This design was run with modified .lib files in place of the original ASAP7 PDK's. Gate delays, capacitances and power were changed (see the excerpt below), so these are not the results of the original ASAP7. The PDK's .lef, .gds and wire RC files are unchanged.

$ cat config.mk
export PLATFORM = asap7
export DESIGN_NAME = fsk_demod_s2p
export DESIGN_NICKNAME = d
export VERILOG_FILES = /design/src/rtl/fsk_demod_s2p_pkg.sv /design/src/rtl/fsk_demod_s2p_edge_sync.sv /design/src/rtl/fsk_demod_s2p.sv
export SDC_FILE = /design/constraint.sdc
export NUM_CORES = 1
export LEC_CHECK = 0
export ABC_AREA = 1
export BUFFER_PORTS_ARGS = -buffer_cell BUFx2_ASAP7_75t_R
export CAP_MARGIN = 20
export CORE_ASPECT_RATIO = 1.75
export CORE_UTILIZATION = 45
export CORNER = TC
export CTS_CLUSTER_DIAMETER = 8
export DETAILED_ROUTE_END_ITERATION = 7
export PLACE_DENSITY = 0.62
export SYNTH_ARGS = -nofsm -noshare
export SYNTH_HDL_FRONTEND = slang
export SYNTH_HIERARCHICAL = 1
export SYNTH_MINIMUM_KEEP_SIZE = 0
export SYNTH_SLANG_ARGS = --single-unit
export TC_NLDM_LIB_FILES = /design/modified/asap7sc7p5t_AO_RVT_TT_nldm_211120.lib /design/modified/asap7sc7p5t_INVBUF_RVT_TT_nldm_220122.lib /design/modified/asap7sc7p5t_OA_RVT_TT_nldm_211120.lib /design/modified/asap7sc7p5t_SIMPLE_RVT_TT_nldm_211120.lib /design/modified/asap7sc7p5t_SEQ_RVT_TT_nldm_220123.lib
$ cat constraint.sdc
# times in ps, capacitances in fF
create_clock -name clk -period 660 [get_ports clk]
set_input_delay 99 -clock clk [delete_from_list [all_inputs] [get_ports clk]]
set_output_delay 99 -clock clk [all_outputs]
set_load 10 [all_outputs]
$ cat src/rtl/fsk_demod_s2p_pkg.sv
// Shared definitions for the FSK receiver; the transmit modulator uses the same
// defaults so both ends agree on bit timing and tone discrimination.
package fsk_demod_s2p_pkg;

    typedef enum logic [1:0] {
        HUNT = 2'd0,
        RECV = 2'd1,
        DONE = 2'd2
    } demod_state_t;

    localparam int FRAME_BITS         = 16;
    localparam int DEF_BIT_CYCLES     = 64;
    localparam int DEF_EDGE_THRESH    = 6;
    localparam int DEF_IDLE_TIMEOUT   = 32;

endpackage

$ cat src/rtl/fsk_demod_s2p_edge_sync.sv
// Two-flop synchroniser for the asynchronous FSK line followed by a registered
// rising-edge pulse.
module fsk_edge_sync (
    input  logic clk,
    input  logic rst,
    input  logic fsk_in,
    output logic edge_p
);

    logic       sync_q;
    logic       sync_qq;
    logic [1:0] prime;

    // prime masks the false edge seen when the line is already high at reset release
    always_ff @(posedge clk or negedge rst) begin
        if (!rst) begin
            sync_q  <= 1'b0;
            sync_qq <= 1'b0;
            prime   <= 2'b00;
            edge_p  <= 1'b0;
        end else begin
            sync_q  <= fsk_in;
            sync_qq <= sync_q;
            prime   <= {prime[0], 1'b1};
            edge_p  <= sync_q & ~sync_qq & prime[1];
        end
    end

endmodule

$ cat src/rtl/fsk_demod_s2p.sv
// FSK receiver: counts rising edges per bit window, decides each bit against a
// threshold and assembles an MSB-first codeword with a one-cycle valid strobe.
module fsk_demod_s2p
    import fsk_demod_s2p_pkg::*;
#(
    parameter int BIT_CYCLES   = DEF_BIT_CYCLES,
    parameter int EDGE_THRESH  = DEF_EDGE_THRESH,
    parameter int IDLE_TIMEOUT = DEF_IDLE_TIMEOUT
) (
    input  logic                  clk,
    input  logic                  rst,
    input  logic                  fsk_in,
    output logic [FRAME_BITS-1:0] code_out,
    output logic                  code_valid,
    output logic                  frame_err,
    output logic                  busy
);

    localparam int WIN_W = $clog2(BIT_CYCLES + 1);
    localparam int GAP_W = $clog2(IDLE_TIMEOUT + 1);

    demod_state_t          state;
    demod_state_t          state_nxt;
    logic                  edge_p;
    logic [WIN_W-1:0]      win_cnt;
    logic [WIN_W-1:0]      win_inc;
    logic [3:0]            edge_cnt;
    logic [4:0]            bit_cnt;
    logic [GAP_W-1:0]      gap_cnt;
    logic [GAP_W-1:0]      gap_nxt;
    logic [FRAME_BITS-1:0] shift_reg;
    logic                  win_close;
    logic                  timeout;
    logic                  last_bit;

    fsk_edge_sync u_edge_sync (
        .clk    (clk),
        .rst    (rst),
        .fsk_in (fsk_in),
        .edge_p (edge_p)
    );

    always_ff @(posedge clk or negedge rst) begin
        if (!rst) begin
            state <= HUNT;
        end else begin
            state <= state_nxt;
        end
    end

    // Timeout outranks a coincident window close so a dead line never completes a frame
    always_comb begin
        state_nxt = state;
        win_inc   = win_cnt + 1'b1;
        gap_nxt   = gap_cnt;
        win_close = 1'b0;
        timeout   = 1'b0;
        last_bit  = (bit_cnt == 5'(FRAME_BITS - 1));

        if (edge_p) begin
            gap_nxt = '0;
        end else if (gap_cnt != GAP_W'(IDLE_TIMEOUT)) begin
            gap_nxt = gap_cnt + 1'b1;
        end

        case (state)
            HUNT: begin
                if (edge_p) begin
                    state_nxt = RECV;
                end
            end
            RECV: begin
                win_close = (win_inc == WIN_W'(BIT_CYCLES));
                timeout   = (gap_nxt == GAP_W'(IDLE_TIMEOUT));
                if (timeout) begin
                    state_nxt = HUNT;
                end else if (win_close && last_bit) begin
                    state_nxt = DONE;
                end
            end
            DONE: begin
                state_nxt = HUNT;
            end
            default: begin
                state_nxt = HUNT;
            end
        endcase
    end

    always_ff @(posedge clk or negedge rst) begin
        if (!rst) begin
            win_cnt    <= '0;
            edge_cnt   <= '0;
            bit_cnt    <= '0;
            gap_cnt    <= '0;
            shift_reg  <= '0;
            code_out   <= '0;
            code_valid <= 1'b0;
            frame_err  <= 1'b0;
        end else begin
            code_valid <= (state == DONE);
            frame_err  <= timeout;
            case (state)
                HUNT: begin
                    if (edge_p) begin
                        win_cnt   <= WIN_W'(1);
                        edge_cnt  <= 4'd1;
                        bit_cnt   <= '0;
                        gap_cnt   <= '0;
                        shift_reg <= '0;
                    end
                end
                RECV: begin
                    if (timeout) begin
                        win_cnt   <= '0;
                        edge_cnt  <= '0;
                        bit_cnt   <= '0;
                        gap_cnt   <= '0;
                        shift_reg <= '0;
                    end else begin
                        gap_cnt <= gap_nxt;
                        if (win_close) begin
                            // An edge on the closing cycle belongs to the next window
                            shift_reg <= {shift_reg[FRAME_BITS-2:0], (edge_cnt >= 4'(EDGE_THRESH))};
                            win_cnt   <= '0;
                            bit_cnt   <= bit_cnt + 1'b1;
                            edge_cnt  <= edge_p ? 4'd1 : 4'd0;
                        end else begin
                            win_cnt <= win_inc;
                            if (edge_p && edge_cnt != 4'd15) begin
                                edge_cnt <= edge_cnt + 1'b1;
                            end
                        end
                    end
                end
                DONE: begin
                    code_out <= shift_reg;
                end
                default: begin
                end
            endcase
        end
    end

    assign busy = (state == RECV);

endmodule

$ cat asap7_excerpts/config.mk
# From asap7/config.mk (excerpt)
# A value set with ?= is a default, which the design's own settings replace.
export DONT_USE_CELLS          = *x1p*_ASAP7* *xp*_ASAP7*
export DONT_USE_CELLS          += SDF* ICG*
export PLACE_DENSITY ?= 0.60
export MIN_ROUTING_LAYER       ?= M2
export MIN_CLK_ROUTING_LAYER   ?= M4
export MAX_ROUTING_LAYER       ?= M7
$ cat asap7_excerpts/tech.lef
# From asap7/lef/asap7_tech_1x_201209.lef (excerpt)
LAYER M2
  TYPE ROUTING ;
  DIRECTION HORIZONTAL ;
  WIDTH 0.018 ;
  PITCH 0.045 0.036 ;
END M2
LAYER M3
  TYPE ROUTING ;
  DIRECTION VERTICAL ;
  PITCH 0.036 ;
  WIDTH 0.018 ;
END M3
LAYER M4
  TYPE ROUTING ;
  DIRECTION HORIZONTAL ;
  PITCH 0.048 ;
  WIDTH 0.024 ;
END M4
LAYER M5
  TYPE ROUTING ;
  DIRECTION VERTICAL ;
  PITCH 0.048 ;
  WIDTH 0.024 ;
END M5
LAYER M6
  TYPE ROUTING ;
  DIRECTION HORIZONTAL ;
  PITCH 0.064 ;
  WIDTH 0.032 ;
END M6
LAYER M7
  TYPE ROUTING ;
  DIRECTION VERTICAL ;
  PITCH 0.064 ;
  WIDTH 0.032 ;
  TYPE ROUTING ;
  DIRECTION VERTICAL ;
END M7
# From asap7/lef/asap7sc7p5t_28_R_1x_220121a.lef (excerpt)
SITE asap7sc7p5t
  CLASS CORE ;
  SIZE 0.054 BY 0.270 ;
END asap7sc7p5t
$ cat asap7_excerpts/setRC.tcl
# From asap7/setRC.tcl (excerpt)
# Resistance in kohm and capacitance in fF, per um of wire. Final timing uses extracted values instead.
set_layer_rc -layer M2 -resistance 4.62311E-02 -capacitance 1.84542E-01
set_layer_rc -layer M3 -resistance 3.63251E-02 -capacitance 1.53955E-01
set_layer_rc -layer M4 -resistance 2.03083E-02 -capacitance 1.89434E-01
set_layer_rc -layer M5 -resistance 1.93005E-02 -capacitance 1.71593E-01
set_layer_rc -layer M6 -resistance 1.18619E-02 -capacitance 1.76146E-01
set_layer_rc -layer M7 -resistance 1.25311E-02 -capacitance 1.47030E-01
set_wire_rc -signal -resistance 3.23151E-02 -capacitance 1.73323E-01
set_wire_rc -clock -resistance 5.13971E-02 -capacitance 1.44549E-01
$ cat asap7_excerpts/modified/cells.lib
/* modified .lib (not the original values) */
/* Excerpt of the modified library that the flow read. Cells: for some kinds of gate, the type with
   the most total area after synthesis of run 1. Some cells of the worst setup path after layout of
   run 1 are included. Some of that path's arcs have their delay table, with only the index points
   near the path's slews and loads. The other tables are samples, cut to their first index points.
   All files have the units and conditions of the first. Everything else is left out. */
/* /design/modified/asap7sc7p5t_AO_RVT_TT_nldm_211120.lib (modified) */
library (asap7sc7p5t_AO_RVT_TT_nldm_211120) {
  delay_model : table_lookup;
  capacitive_load_unit (1,ff);
  leakage_power_unit : "1pW";
  time_unit : "1ps";
  voltage_unit : "1V";
  nom_voltage : 0.7;
  lu_table_template (delay_template_7x7_x1) {
    variable_1 : input_net_transition;
    variable_2 : total_output_net_capacitance;
  }
  cell (AO21x1_ASAP7_75t_R) {
    area : 0.08748;
    leakage_power () {
      value : 114.053;
    }
    pin (Y) {
      direction : output;
      function : "(A1 * A2) + (B)";
      timing () {
        related_pin : "A1";
        timing_sense : positive_unate;
        timing_type : combinational;
        cell_fall (delay_template_7x7_x1) {
          index_1 ("40, 80");
          index_2 ("5.76, 11.52");
          values ( \
            "93.3559, 129.834", \
            "108.565, 145.481" \
          );
        }
      }
    }
    pin (A1) {
      direction : input;
      capacitance : 0.461501;
      rise_capacitance : 0.461501;
      fall_capacitance : 0.454408;
    }
    pin (A2) {
      direction : input;
      capacitance : 0.473117;
      rise_capacitance : 0.473117;
      fall_capacitance : 0.472776;
    }
    pin (B) {
      direction : input;
      capacitance : 0.473712;
      rise_capacitance : 0.468543;
      fall_capacitance : 0.473712;
    }
  }
}
/* /design/modified/asap7sc7p5t_INVBUF_RVT_TT_nldm_220122.lib (modified) */
library (asap7sc7p5t_INVBUF_RVT_TT_nldm_211120) {
  lu_table_template (delay_template_7x7_x1) {
    variable_1 : input_net_transition;
    variable_2 : total_output_net_capacitance;
  }
  cell (BUFx3_ASAP7_75t_R) {
    area : 0.08748;
    leakage_power () {
      value : 141.199;
    }
    pin (Y) {
      direction : output;
      function : "A";
    }
    pin (A) {
      direction : input;
      capacitance : 0.503672;
      rise_capacitance : 0.503672;
      fall_capacitance : 0.503653;
    }
  }
  cell (BUFx6f_ASAP7_75t_R) {
    area : 0.1458;
    pin (Y) {
      direction : output;
      function : "A";
      timing () {
        related_pin : "A";
        timing_sense : positive_unate;
        timing_type : combinational;
        cell_fall (delay_template_7x7_x1) {
          index_1 ("80, 160");
          index_2 ("5.76, 11.52, 23.04, 46.08");
          values ( \
            "46.1171, 51.0314, 59.4235, 75.0005", \
            "60.084, 65.4572, 74.2294, 89.8973" \
          );
        }
      }
    }
    pin (A) {
      direction : input;
      capacitance : 0.962296;
      rise_capacitance : 0.961352;
      fall_capacitance : 0.962296;
    }
  }
  cell (INVx1_ASAP7_75t_R) {
    area : 0.04374;
    leakage_power () {
      value : 47.0661;
    }
    pin (Y) {
      direction : output;
      function : "!A";
      timing () {
        related_pin : "A";
        timing_sense : negative_unate;
        timing_type : combinational;
        cell_fall (delay_template_7x7_x1) {
          index_1 ("20, 40");
          index_2 ("1.44, 2.88, 5.76");
          values ( \
            "22.7363, 31.2829, 47.0849", \
            "30.2984, 41.7914, 59.5833" \
          );
        }
      }
    }
    pin (A) {
      direction : input;
      capacitance : 0.694319;
      rise_capacitance : 0.694319;
      fall_capacitance : 0.694005;
    }
  }
  cell (INVx2_ASAP7_75t_R) {
    area : 0.05832;
    pin (Y) {
      direction : output;
      function : "!A";
      timing () {
        related_pin : "A";
        timing_sense : negative_unate;
        timing_type : combinational;
        cell_rise (delay_template_7x7_x1) {
          index_1 ("40, 80");
          index_2 ("1.44, 2.88");
          values ( \
            "25.2771, 34.142", \
            "34.0423, 46.3124" \
          );
        }
      }
    }
    pin (A) {
      direction : input;
      capacitance : 1.33595;
      rise_capacitance : 1.33595;
      fall_capacitance : 1.3346;
    }
  }
}
/* /design/modified/asap7sc7p5t_OA_RVT_TT_nldm_211120.lib (modified) */
library (asap7sc7p5t_OA_RVT_TT_nldm_211120) {
  lu_table_template (delay_template_7x7_x1) {
    variable_1 : input_net_transition;
    variable_2 : total_output_net_capacitance;
  }
  cell (OAI21x1_ASAP7_75t_R) {
    area : 0.11664;
    leakage_power () {
      value : 113.469;
    }
    pin (Y) {
      direction : output;
      function : "(!A1 * !A2) + (!B)";
      timing () {
        related_pin : "A1";
        timing_sense : negative_unate;
        timing_type : combinational;
        cell_rise (delay_template_7x7_x1) {
          index_1 ("40, 80");
          index_2 ("0.72, 1.44");
          values ( \
            "24.3664, 29.3619", \
            "32.0517, 38.6196" \
          );
        }
      }
    }
    pin (A1) {
      direction : input;
      capacitance : 0.956664;
      rise_capacitance : 0.956664;
      fall_capacitance : 0.943463;
    }
    pin (A2) {
      direction : input;
      capacitance : 0.819147;
      rise_capacitance : 0.819147;
      fall_capacitance : 0.819083;
    }
    pin (B) {
      direction : input;
      capacitance : 1.07559;
      rise_capacitance : 1.07375;
      fall_capacitance : 1.07559;
    }
  }
}
/* /design/modified/asap7sc7p5t_SIMPLE_RVT_TT_nldm_211120.lib (modified) */
library (asap7sc7p5t_SIMPLE_RVT_TT_nldm_211120) {
  lu_table_template (delay_template_7x7_x1) {
    variable_1 : input_net_transition;
    variable_2 : total_output_net_capacitance;
  }
  power_lut_template (power_template_7x7_x1) {
    variable_1 : input_transition_time;
    variable_2 : total_output_net_capacitance;
  }
  cell (AND3x1_ASAP7_75t_R) {
    area : 0.08748;
    leakage_power () {
      value : 86.6536;
    }
    pin (Y) {
      direction : output;
      function : "(A * B * C)";
      timing () {
        related_pin : "A";
        timing_sense : positive_unate;
        timing_type : combinational;
        cell_rise (delay_template_7x7_x1) {
          index_1 ("5, 10, 20");
          index_2 ("0.72, 1.44");
          values ( \
            "26.5029, 31.0796", \
            "28.0708, 32.7047", \
            "31.5388, 36.0395" \
          );
        }
      }
    }
    pin (A) {
      direction : input;
      capacitance : 0.454111;
      rise_capacitance : 0.453609;
      fall_capacitance : 0.454111;
    }
    pin (B) {
      direction : input;
      capacitance : 0.425822;
      rise_capacitance : 0.425822;
      fall_capacitance : 0.416648;
    }
    pin (C) {
      direction : input;
      capacitance : 0.425263;
      rise_capacitance : 0.425263;
      fall_capacitance : 0.415243;
    }
  }
  cell (NAND2x1_ASAP7_75t_R) {
    area : 0.08748;
    leakage_power () {
      value : 119.519;
    }
    pin (Y) {
      direction : output;
      function : "(!A) + (!B)";
      timing () {
        related_pin : "A";
        timing_sense : negative_unate;
        timing_type : combinational;
        cell_rise (delay_template_7x7_x1) {
          index_1 ("5, 10, 20");
          index_2 ("0.72, 1.44, 2.88");
          values ( \
            "12.0374, 15.4759, 22.1824", \
            "14.0273, 17.5786, 24.2628", \
            "18.2708, 21.7552, 28.5222" \
          );
        }
      }
      internal_power () {
        related_pin : "B";
        rise_power (power_template_7x7_x1) {
          index_1 ("5, 10, 20");
          index_2 ("0.72, 1.44");
          values ( \
            "0.25788, 0.268139", \
            "0.247735, 0.255772", \
            "0.237699, 0.243814" \
          );
        }
      }
    }
    pin (A) {
      direction : input;
      capacitance : 0.742637;
      rise_capacitance : 0.742637;
      fall_capacitance : 0.715478;
    }
    pin (B) {
      direction : input;
      capacitance : 0.742748;
      rise_capacitance : 0.741632;
      fall_capacitance : 0.742748;
    }
  }
  cell (NOR2x1_ASAP7_75t_R) {
    area : 0.08748;
    leakage_power () {
      value : 107.502;
    }
    pin (Y) {
      direction : output;
      function : "(!A * !B)";
      timing () {
        related_pin : "A";
        timing_sense : negative_unate;
        timing_type : combinational;
        cell_rise (delay_template_7x7_x1) {
          index_1 ("5, 10");
          index_2 ("0.72, 1.44");
          values ( \
            "11.6802, 15.211", \
            "13.5724, 17.1312" \
          );
        }
      }
      internal_power () {
        related_pin : "B";
        rise_power (power_template_7x7_x1) {
          index_1 ("5, 10, 20");
          index_2 ("0.72, 1.44");
          values ( \
            "0.383176, 0.390686", \
            "0.371028, 0.382583", \
            "0.362687, 0.368844" \
          );
        }
      }
    }
    pin (A) {
      direction : input;
      capacitance : 0.921251;
      rise_capacitance : 0.886644;
      fall_capacitance : 0.921251;
    }
    pin (B) {
      direction : input;
      capacitance : 0.935806;
      rise_capacitance : 0.935806;
      fall_capacitance : 0.933533;
    }
  }
  cell (OR3x1_ASAP7_75t_R) {
    area : 0.08748;
    leakage_power () {
      value : 71.1263;
    }
    pin (Y) {
      direction : output;
      function : "(A) + (B) + (C)";
      timing () {
        related_pin : "A";
        timing_sense : positive_unate;
        timing_type : combinational;
        cell_rise (delay_template_7x7_x1) {
          index_1 ("5, 10, 20");
          index_2 ("0.72, 1.44, 2.88");
          values ( \
            "22.751, 27.9841, 37.929", \
            "25.6165, 30.8397, 40.8003", \
            "30.5327, 35.7686, 45.7401" \
          );
        }
      }
    }
    pin (A) {
      direction : input;
      capacitance : 0.550103;
      rise_capacitance : 0.550103;
      fall_capacitance : 0.548153;
    }
    pin (B) {
      direction : input;
      capacitance : 0.514348;
      rise_capacitance : 0.503821;
      fall_capacitance : 0.514348;
    }
    pin (C) {
      direction : input;
      capacitance : 0.514614;
      rise_capacitance : 0.503105;
      fall_capacitance : 0.514614;
    }
  }
  cell (TIEHIx1_ASAP7_75t_R) {
    area : 0.04374;
    leakage_power () {
      value : 1.00836;
    }
    pin (H) {
      direction : output;
      function : "1";
    }
  }
  cell (XOR2x2_ASAP7_75t_R) {
    area : 0.16038;
    leakage_power () {
      value : 299.119;
    }
    pin (Y) {
      direction : output;
      function : "(A * !B) + (!A * B)";
      timing () {
        related_pin : "A";
        timing_sense : positive_unate;
        timing_type : combinational;
        when : "!B";
        cell_rise (delay_template_7x7_x1) {
          index_1 ("5, 10");
          index_2 ("1.44, 2.88, 5.76");
          values ( \
            "41.6592, 48.7244, 60.833", \
            "43.8408, 50.9011, 63.0095" \
          );
        }
      }
    }
    pin (A) {
      direction : input;
      capacitance : 0.764295;
      rise_capacitance : 0.696492;
      fall_capacitance : 0.764295;
    }
    pin (B) {
      direction : input;
      capacitance : 0.806786;
      rise_capacitance : 0.806786;
      fall_capacitance : 0.8004;
    }
  }
}
/* /design/modified/asap7sc7p5t_SEQ_RVT_TT_nldm_220123.lib (modified) */
library (asap7sc7p5t_SEQ_RVT_TT_nldm_220123) {
  lu_table_template (delay_template_7x7) {
    variable_1 : input_net_transition;
    variable_2 : total_output_net_capacitance;
  }
  power_lut_template (passive_power_template_7x1) {
    variable_1 : input_transition_time;
  }
  cell (DFFASRHQNx1_ASAP7_75t_R) {
    area : 0.37908;
    leakage_power () {
      value : 360.694;
    }
    pin (QN) {
      direction : output;
      function : "IQN";
      timing () {
        related_pin : "CLK";
        timing_sense : non_unate;
        timing_type : rising_edge;
        cell_fall (delay_template_7x7) {
          index_1 ("20, 40");
          index_2 ("0.72, 1.44");
          values ( \
            "86.0778, 94.8254", \
            "94.5648, 103.323" \
          );
        }
      }
    }
    pin (CLK) {
      direction : input;
      capacitance : 0.513818;
      rise_capacitance : 0.513818;
      fall_capacitance : 0.511817;
      internal_power () {
        when : "(!D * !RESETN * !SETN * !QN)";
        rise_power (passive_power_template_7x1) {
          index_1 ("5, 10");
          values ( \
            "0.277695, 0.274672" \
          );
        }
      }
    }
    pin (D) {
      direction : input;
      capacitance : 0.623464;
      rise_capacitance : 0.623464;
      fall_capacitance : 0.620218;
    }
    pin (RESETN) {
      direction : input;
      capacitance : 0.821167;
      rise_capacitance : 0.821167;
      fall_capacitance : 0.81843;
    }
    pin (SETN) {
      direction : input;
      capacitance : 1.19819;
      rise_capacitance : 1.19574;
      fall_capacitance : 1.19819;
    }
    ff (IQN,IQNN) {
      clear : "!SETN";
      clocked_on : "CLK";
      next_state : "!D";
      preset : "!RESETN";
    }
  }
}
The following results are with the modified .lib, not the original.
[Yosys cells after proc, flatten, opt, wreduce, memory -nomap -nowiden]
Cells that the tools add are included.
Operators by class
  add/sub/neg operators: 4
  $lt $le $gt $ge: 1
  reduce and logical (&&, ||, !) cells: 8
  muxes and demuxes: 29
  bitwise gates (word level): 3
  eq/ne operators: 11
Operator list (number)
  2-to-1 mux 16 bit: 3
  one-hot mux 16 bit (2 select lines): 1
  2-to-1 mux 6 bit: 4
  2-to-1 mux 7 bit: 3
  2-to-1 mux 4 bit: 4
  2-to-1 mux 5 bit: 3
  one-hot mux 7 bit (2 select lines): 1
  one-hot mux 6 bit (2 select lines): 1
  one-hot mux 5 bit (2 select lines): 1
  one-hot mux 4 bit (2 select lines): 1
  adder 7 x 1 -> 7 bit (second input constant): 1
  equality test 7 bit (second input constant): 1
  adder 6 x 1 -> 6 bit (second input constant): 1
  equality test 6 bit (second input constant): 1
  2-to-1 mux 2 bit: 3
  != test 3 x 1 -> 1 bit (second input constant): 2
  != test 6 bit (second input constant): 1
  AND reduction 3 bit: 2
  adder 5 x 1 -> 5 bit (second input constant): 1
  equality test 5 x 4 -> 1 bit (second input constant): 1
  adder 4 x 1 -> 4 bit (second input constant): 1
  greater-or-equal comparator 4 x 3 -> 1 bit (second input constant): 1
  != test 4 x 1 -> 1 bit (second input constant): 1
  != test 4 bit (second input constant): 1
  other kinds (11): 16
Word-level totals
  output and inout port bits: 19
  flip-flop bits (word level): 63
  word-level logic and storage cells: 69

[Depth between registers and ports, before layout]
Gate-level depths: netlist of run 1.
  depth in word-level cells: 7
  gate-level depth with buffers: 11

[Cells and area by module]
Netlist of run 1, hierarchy kept.
By module, submodules not included
  fsk_demod_s2p: area each 44.790 µm², cells each 329, times used 1, seq. area each 21.987 µm²
  fsk_edge_sync: area each 2.479 µm², cells each 11, times used 1, seq. area each 1.895 µm²

[Worst setup path before layout of run 1]
Ideal clock, no wire load.
  kind: reg-to-reg
  from: register state[1]
  to: register edge_cnt[3]
  data arrival time: 435.1 ps
  data required time: 620.3 ps
  path buffers: 1
  stages on the path, launching flop included: 8
  slack: 185.2 ps
  library setup time: 39.7 ps
  cell sequence: DFFASRHQNx1 -> INVx1 -> NOR2x1 -> OAI21x1 -> OAI21x1 -> BUFx3 -> NAND3x1 -> NAND2x1
On the way
  longest elaborated chain between the ends: 5
  elaborated cells between the ends (all ways): 11
Ends and longest elaborated chain
  start, declared: line fsk_demod_s2p.sv:22  | demod_state_t state;
  start signal, assigned: line fsk_demod_s2p.sv:47  | state <= state_nxt;
  equality test 2 x 1 -> 1 bit (*)
  via busy: line fsk_demod_s2p.sv:16  | output logic busy
  2-to-1 mux 1 bit: line fsk_demod_s2p.sv:66  | case (state)
  2-to-1 mux 4 bit: line fsk_demod_s2p.sv:122  | if (win_close) begin
  2-to-1 mux 4 bit: line fsk_demod_s2p.sv:114  | if (timeout) begin
  one-hot mux 4 bit (2 select lines): line fsk_demod_s2p.sv:103  | case (state)
  end signal, assigned: line fsk_demod_s2p.sv:127  | edge_cnt <= edge_p ? 4'd1 : 4'd0;
  end signal, assigned: line fsk_demod_s2p.sv:131  | edge_cnt <= edge_cnt + 1'b1;
  end, declared: line fsk_demod_s2p.sv:27  | logic [3:0] edge_cnt;
Mark *: on every way through the listed nets, which the timed path passes. The rest lies on a longest branch.
A chain may end at the register's enable or synchronous reset.

[Worst setup path in the final report of run 1]
  from: register u_edge_sync.edge_p
  to: register bit_cnt[0]
On the way
  longest elaborated chain between the ends: 5
  elaborated cells between the ends (all ways): 8
Ends and longest elaborated chain
  start, declared: line fsk_demod_s2p_edge_sync.sv:7  | output logic edge_p
  start signal, assigned: line fsk_demod_s2p_edge_sync.sv:25  | edge_p <= sync_q & ~sync_qq & prime[1];
  2-to-1 mux 6 bit: line fsk_demod_s2p.sv:60  | if (edge_p) begin
  equality test 6 bit: line fsk_demod_s2p.sv:74  | timeout = (gap_nxt == GAP_W'(IDLE_TIMEOUT));
  2-to-1 mux 1 bit: line fsk_demod_s2p.sv:66
  != test 3 x 1 -> 1 bit (no line) or 2-to-1 mux 5 bit (tied branches)
  AND reduction 3 bit (no line) or one-hot mux 5 bit (2 select lines) (tied branches)
  end signal, assigned: line fsk_demod_s2p.sv:126  | bit_cnt <= bit_cnt + 1'b1;
  end, declared: line fsk_demod_s2p.sv:28  | logic [4:0] bit_cnt;
Several ways; a longest one is shown, not always the timed one.

[Cells and area after synthesis of run 1, for the excerpt's cell types]
Instances and area
  DFFASRHQNx1: number 63, area 23.882 µm²
  NAND2x1: number 90, area 7.873 µm²
  NOR2x1: number 33, area 2.887 µm²
  INVx1: number 62, area 2.712 µm²
  AO21x1: number 22, area 1.925 µm²
  XOR2x2: number 6, area 0.962 µm²
  OAI21x1: number 8, area 0.933 µm²
  AND3x1: number 9, area 0.787 µm²
  BUFx3: number 5, area 0.437 µm²
  OR3x1: number 3, area 0.262 µm²
  INVx2: number 3, area 0.175 µm²
  TIEHIx1: number 2, area 0.087 µm²
  types not in the excerpt (12): number 34, area 4.345 µm²
  all cells: number 340, area 47.268 µm²

[Worst setup path after layout of run 1, arc by arc]
With extracted wires. A load is pins plus wire; the timer also models wire resistance, so a delay can differ from the table's value at that load.
Start of the path
  kind: reg-to-reg
  clock arrival at the launching flip-flop: 73.0 ps
Arcs
  DFFASRHQNx1: pins CLK -> QN, edge in and out rise -> fall, input wire delay 0.0 ps, input transition 25.0 ps, output load 1.37 fF, arc delay 96.1 ps, output arrival 169.1 ps
  INVx2: pins A -> Y, edge in and out fall -> rise, input wire delay 0.1 ps, input transition 40.4 ps, output load 1.90 fF, arc delay 28.1 ps, output arrival 197.3 ps
  INVx1: pins A -> Y, edge in and out rise -> fall, input wire delay 0.1 ps, input transition 32.1 ps, output load 5.34 fF, arc delay 51.8 ps, output arrival 249.2 ps
  AO21x1: pins A1 -> Y, edge in and out fall -> fall, input wire delay 0.8 ps, input transition 73.0 ps, output load 7.33 fF, arc delay 115.7 ps, output arrival 365.7 ps
  INVx4: pins A -> Y, edge in and out fall -> rise, input wire delay 0.3 ps, input transition 109.8 ps, output load 10.32 fF, arc delay 68.7 ps, output arrival 434.7 ps
  OAI21x1: pins B -> Y, edge in and out rise -> fall, input wire delay 0.4 ps, input transition 89.2 ps, output load 9.23 fF, arc delay 72.9 ps, output arrival 508.0 ps
  BUFx6f: pins A -> Y, edge in and out fall -> fall, input wire delay 0.5 ps, input transition 98.2 ps, output load 21.47 fF, arc delay 58.6 ps, output arrival 567.1 ps
  OAI21x1: pins A1 -> Y, edge in and out fall -> rise, input wire delay 5.5 ps, input transition 45.9 ps, output load 0.69 fF, arc delay 25.3 ps, output arrival 597.9 ps
End of the path
  data arrival time: 597.9 ps
  data required time: 704.7 ps
  slack: 106.8 ps

The following results are with the modified .lib, not the original.
==> results of run 1 <==
==> cells by family after synthesis <==
kind of cell / count (synthesis) / share of synthesized area [%]
simple gates: 152 / 30.1
xor+xnor: 7 / 2.38
flops: 63 / 50.5
compound gates: 39 / 8.67
other cells: 2 / 0.185
buf+inv: 77 / 8.14
==> power breakdown <==
part           switching (mW)  internal, mW
clock network          0.0416        0.0393
registers              0.0159        0.0992
logic                  0.0565        0.0605
==> path summary, 6_finish.rpt <==
check	to	depth (start not counted)
setup / recovery	bit_cnt[0]	7
hold / removal	u_edge_sync/sync_q	1
min in group asynchronous	code_out[7]	1
hold reg to reg	u_edge_sync/prime[1]	1
max in group asynchronous	edge_cnt[3]	2
setup reg to reg	bit_cnt[0]	7
==> layout make-up <==
type	instances	area [sq um]
inverter	67	3.05
clock buffer	11	1.33
timing repair buffer	24	1.85
tap	98	2.86
tie	64	2.80
clock inverter	4	0.248
sequential	63	23.9
multi-input combinational	198	19.4
fill	589	46.0
==> metal layers <==
layer,vias up,part of all wire [%],global-route usage (%)
M1,1126,-,-
M2,1569,35,11.9
M3,80,57,14.2
M4,20,4.3,1.45
M5,0,2.8,2.85
M6,0,0,0
M7,-,0,0
==> worst max-delay path: cells and delay by family, from the launching register on <==
family,cells,cell delay [ps]
compound gates,3,214
buf+inv,4,207
flops,1,96
==> placed cells by master, fill, tap and decap left out, types with 2 or more instances in the layout <==
cell type and count:
AND2x2 6, AND3x1 9, AO21x1 22, AO32x1 2, BUFx10 2, BUFx2 21
BUFx3 2, BUFx4 9, DFFASRHQNx1 63, INVx1 62, INVx2 6, INVx3 2
NAND2x1 90, NAND3x1 8, NOR2x1 33, NOR3x1 2, OAI21x1 8, OAI22x1 5
OR3x1 3, TIEHIx1 64, XOR2x2 6
==> through the flow <==
stage                     hold WS (ps)  cells  cell area [sq um]
final                             16.7    529               55.5
after floorplan                   67.3    402               50.0
after detailed placement          82.2    514               53.9
after global routing              10.5    529               55.5
after global placement            80.9    514               53.9
after CTS                         14.0    529               55.5
==> results.cfg, run 1 <==
[synth]
synth_top_area_share_pct = 50.5
syn_avg_cell_area_sq_um = 0.139
synth_most_common_cell = NAND2x1
yosysSeqAreaShare_pct = 50.5
netlist_area_sq_um = 47.3
synth_cells = 340
ys_ff_latch = 63
async_flop_share_pct = 100
synth_area_leaders = DFFASRHQNx1 51%, NAND2x1 17%, NOR2x1 6.1%
synthFlopType = DFFASRHQNx1
synth_common_cells = 90 x NAND2x1, 63 x DFFASRHQNx1, 62 x INVx1, 33 x NOR2x1, 22 x AO21x1
synth_cell_type_count = 24
yosysTopAreaCell = DFFASRHQNx1
yosysWarnings = 33

[clock_network]
clockBufferDepth = 2
path_clk_slew_ps = 26
cts_setup_buffers = 0
cts.sinks = 63
cts.hold.buffers_added = 0
cts_tree = done
cts_resized = 0
clk_latency_ps = 74
cts_root_buf = BUFx4
numCtsBuffers = 9
cts_max_level = 3

[die]
boundaryPins = 22
core.rowCount = 49
initial_core_util_pct = 46.6
core_area_sq_um = 101
dieArea_sq_um = 152
die_w_um = 9.75
die_height_um = 15.6

[routing]
routed-wl-m3_um = 408
routed_wl_um = 713
routed-wl-m4_um = 31
routed_via_density = 5.28
postRouteAntennaNets = 0
route.detailed.wl_per_inst_um = 1.35
wl_m2_um = 253
route.detailed.drc = 0
via_count = 2795
drt_first_pass_iters = 2
first_iter_violations = 50

[critical_path]
cp_slowest_cell = AO21x1
cpMostUsedCell = OAI21x1
required_ps = 705
cp-startpoint = u_edge_sync/edge_p
critical_path_peak_fanout = 25
endpoint_kind = register
rr_startpoint = u_edge_sync/edge_p
critical_path_arrival_ps = 598
startpoint_type = register
path_cells = INVx2 -> INVx1 -> AO21x1 -> INVx4 -> OAI21x1 -> BUFx6f -> OAI21x1
r2r_slack_ps = 107
crit_type = register to register
critPathMaxStageDelay_ps = 116

[timing]
hold_viol_final = 0
finalSetupTns_ps = 0
finalSetupViolCount = 0
finalCritPeriodShare_pct = 83.8
worst_pin_slew_ps = 232
fmax_mhz = 1810
slew_viol_final = 0
min_period_ps = 553
clock_skew_ps = 4.98
rsz0062_at_grt = false
slew_headroom_pct = 27.5
setup_slack_ps = 107

[global_route]
grt_usage_pct = 6.28
grt_pass1_vias = 2798
grt_pass1_wl_um = 1230
grt_max_degree = 41
grt.overflow.total = 0

[finish]
layout.nets = 430
utilization_pct = 54.7
syn2layout_area_growth_pct = 17.3
drive_gt1_share_pct = 13.5
antenna_cells = 0

[power_and_ir_drop]
power_mw = 0.313
cellPowerDensity_nw_per_um2 = 5640
ir_drop_mv = 1.66
p_leak_nw = 39.3

[hold_path]
hp-class = input pin to register
min-delay-start = fsk_in

[placement]
routabilityCongestion = 0.517
place_ws_ps = 107
dp_hpwl_um = 530
portBuffers = 21

[job]
max_cap_violations = 0

[run_status]
outcome = finished, final reports clean
Power figures use the tool's default switching activity.
==> run 2, diff against run 1 <==
==> constraint.sdc (replaced) <==
# times in ps, capacitances in fF
create_clock -name clk -period 530 [get_ports clk]
set_input_delay 79.5 -clock clk [delete_from_list [all_inputs] [get_ports clk]]
set_output_delay 79.5 -clock clk [all_outputs]
set_load 10 [all_outputs]
The following results are with the modified .lib, not the original.
==> results.cfg, run 2 (synthesized netlist as in run 1, its figures left out) <==
[run_status]
outcome = finished, final reports clean

[critical_path]
cp_top_family = simple AND/OR/NAND/NOR gates
critPathMaxStageDelay_ps = 112
r2r_end = shift_reg[4]
cp-startpoint = gap_cnt[4]
startpoint_type = register
required_ps = 578
crit_buf_inv = 2
rr_startpoint = gap_cnt[4]
critical_path_arrival_ps = 534
r2r_slack_ps = 44
cp.depth = 10
cp_slowest_cell = DFFASRHQNx1
path_cells = INVx1 -> NOR2x1 -> NAND2x1 -> NOR2x1 -> NOR2x1 -> OAI21x1 -> OAI21x1 -> BUFx3 -> NAND2x1 -> NAND2x1
crit_type = register to register
endpoint_kind = register
ff2ff_path_depth = 10
critical_path_peak_fanout = 12

[placement]
dp_hpwl_um = 515
postPlaceCellArea_sq_um = 54.4
routabilityCongestion = 0.515
portBuffers = 21

[finish]
drive_gt1_share_pct = 14.8
mostFrequentLayoutCells = 90 x NAND2x1, 64 x TIEHIx1, 63 x DFFASRHQNx1
ff_latch_area_sq_um = 23.9
antenna_cells = 0
final_common_cell = NAND2x1
fillers = 555
syn2layout_area_growth_pct = 19.1
layout.nets = 436
multiInputGateArea_sq_um = 19.4
stdcell_area_sq_um = 56.3

[routing]
routed_wl_um = 702
via_count = 2808
postRouteAntennaNets = 0
drt_first_pass_iters = 2
route.detailed.wl_per_inst_um = 1.31
first_iter_violations = 26
route.detailed.drc = 0
routed_via_density = 5.24

[timing]
fmax_mhz = 2060
finalSetupViolCount = 0
worst_pin_slew_ps = 190
hold_viol_final = 0
finalSetupTns_ps = 0
slew_headroom_pct = 40.7
finalCritPeriodShare_pct = 91.7
min_period_ps = 486
rsz0062_at_grt = false
slew_viol_final = 0
clock_skew_ps = 4.79

[global_route]
grt_usage_pct = 6.28
grt_pass1_wl_um = 1230
grt.overflow.total = 0
grt_pass1_vias = 2770
grt_max_degree = 33

[clock_network]
numCtsBuffers = 9
cts.sinks = 63
cts_max_level = 3
cts_root_buf = BUFx4
clk_latency_ps = 74
cts_tree = done
path_clk_slew_ps = 27
clockBufferDepth = 2
cts_resized = 0

[power_and_ir_drop]
cellPowerDensity_nw_per_um2 = 7090
p_leak_nw = 40.3
ir_drop_mv = 1.68

[hold_path]
hp-class = input pin to async pin

[die]
initial_core_util_pct = 46.6
die_w_um = 9.75
boundaryPins = 22
core.rowCount = 49
die_height_um = 15.6
core_area_sq_um = 101
dieArea_sq_um = 152

[job]
max_cap_violations = 0
[run 2: metal layers]
layer  GRT usage, %  wire [um]  part of all wire [%]  vias up
M4             1.74         32                   4.6       21
M3             13.8        391                    56       90
M6                0          0                     0        0
M7                0          0                     0        -
M2             12.4        257                    37     1559
M5             2.50         20                   2.8        0
M1                -          -                     -     1138
[run 2: how the worst max path moves through the flow]
stage / slack [ps] / end
CTS: 42 / shift_reg[4]
global route: 14 / shift_reg[5]
floorplan: 55 / edge_cnt[3]
detailed placement: 40 / shift_reg[1]
finish: 44 / shift_reg[4]
global placement: 43 / shift_reg[10]
[run 2: area by class of cell]
type,count,area share [%]
Clock buffer,13,2.77
Tie cell,64,4.97
Timing Repair Buffer,30,4.40
Multi-Input combinational cell,198,34.6
Tap cell,98,5.08
Inverter,67,5.41
Sequential cell,63,42.4
Clock inverter,3,0.363
[run 2: power breakdown]
part	total (mW)	switching [mW]	internal [mW]	leakage, nW
logic	0.149	0.0715	0.0779	26.9
registers	0.142	0.0188	0.124	11.8
clock network	0.107	0.0510	0.0564	1.56
[run 2: through the flow]
step | power (mW) | std cells | utilization [%] | worst slack (ps) | hold WS, ps
floorplan | 0.280 | 402 | - | 55.2 | 47.8
global placement | 0.294 | 519 | 53.7 | 43.4 | 81.9
detailed placement | 0.295 | 519 | 53.7 | 39.7 | 82.2
CTS | 0.403 | 536 | 55.5 | 41.7 | 14.4
global route | 0.415 | 536 | 55.5 | 14.5 | 10.6
finish | 0.399 | 536 | 55.5 | 44.2 | 16.1
[run 2: what timing repair did]
action	4_1_cts	5_1_grt
setup buffers	0	0
endpoints found under the hold margin	1	0
hold buffers	1	0
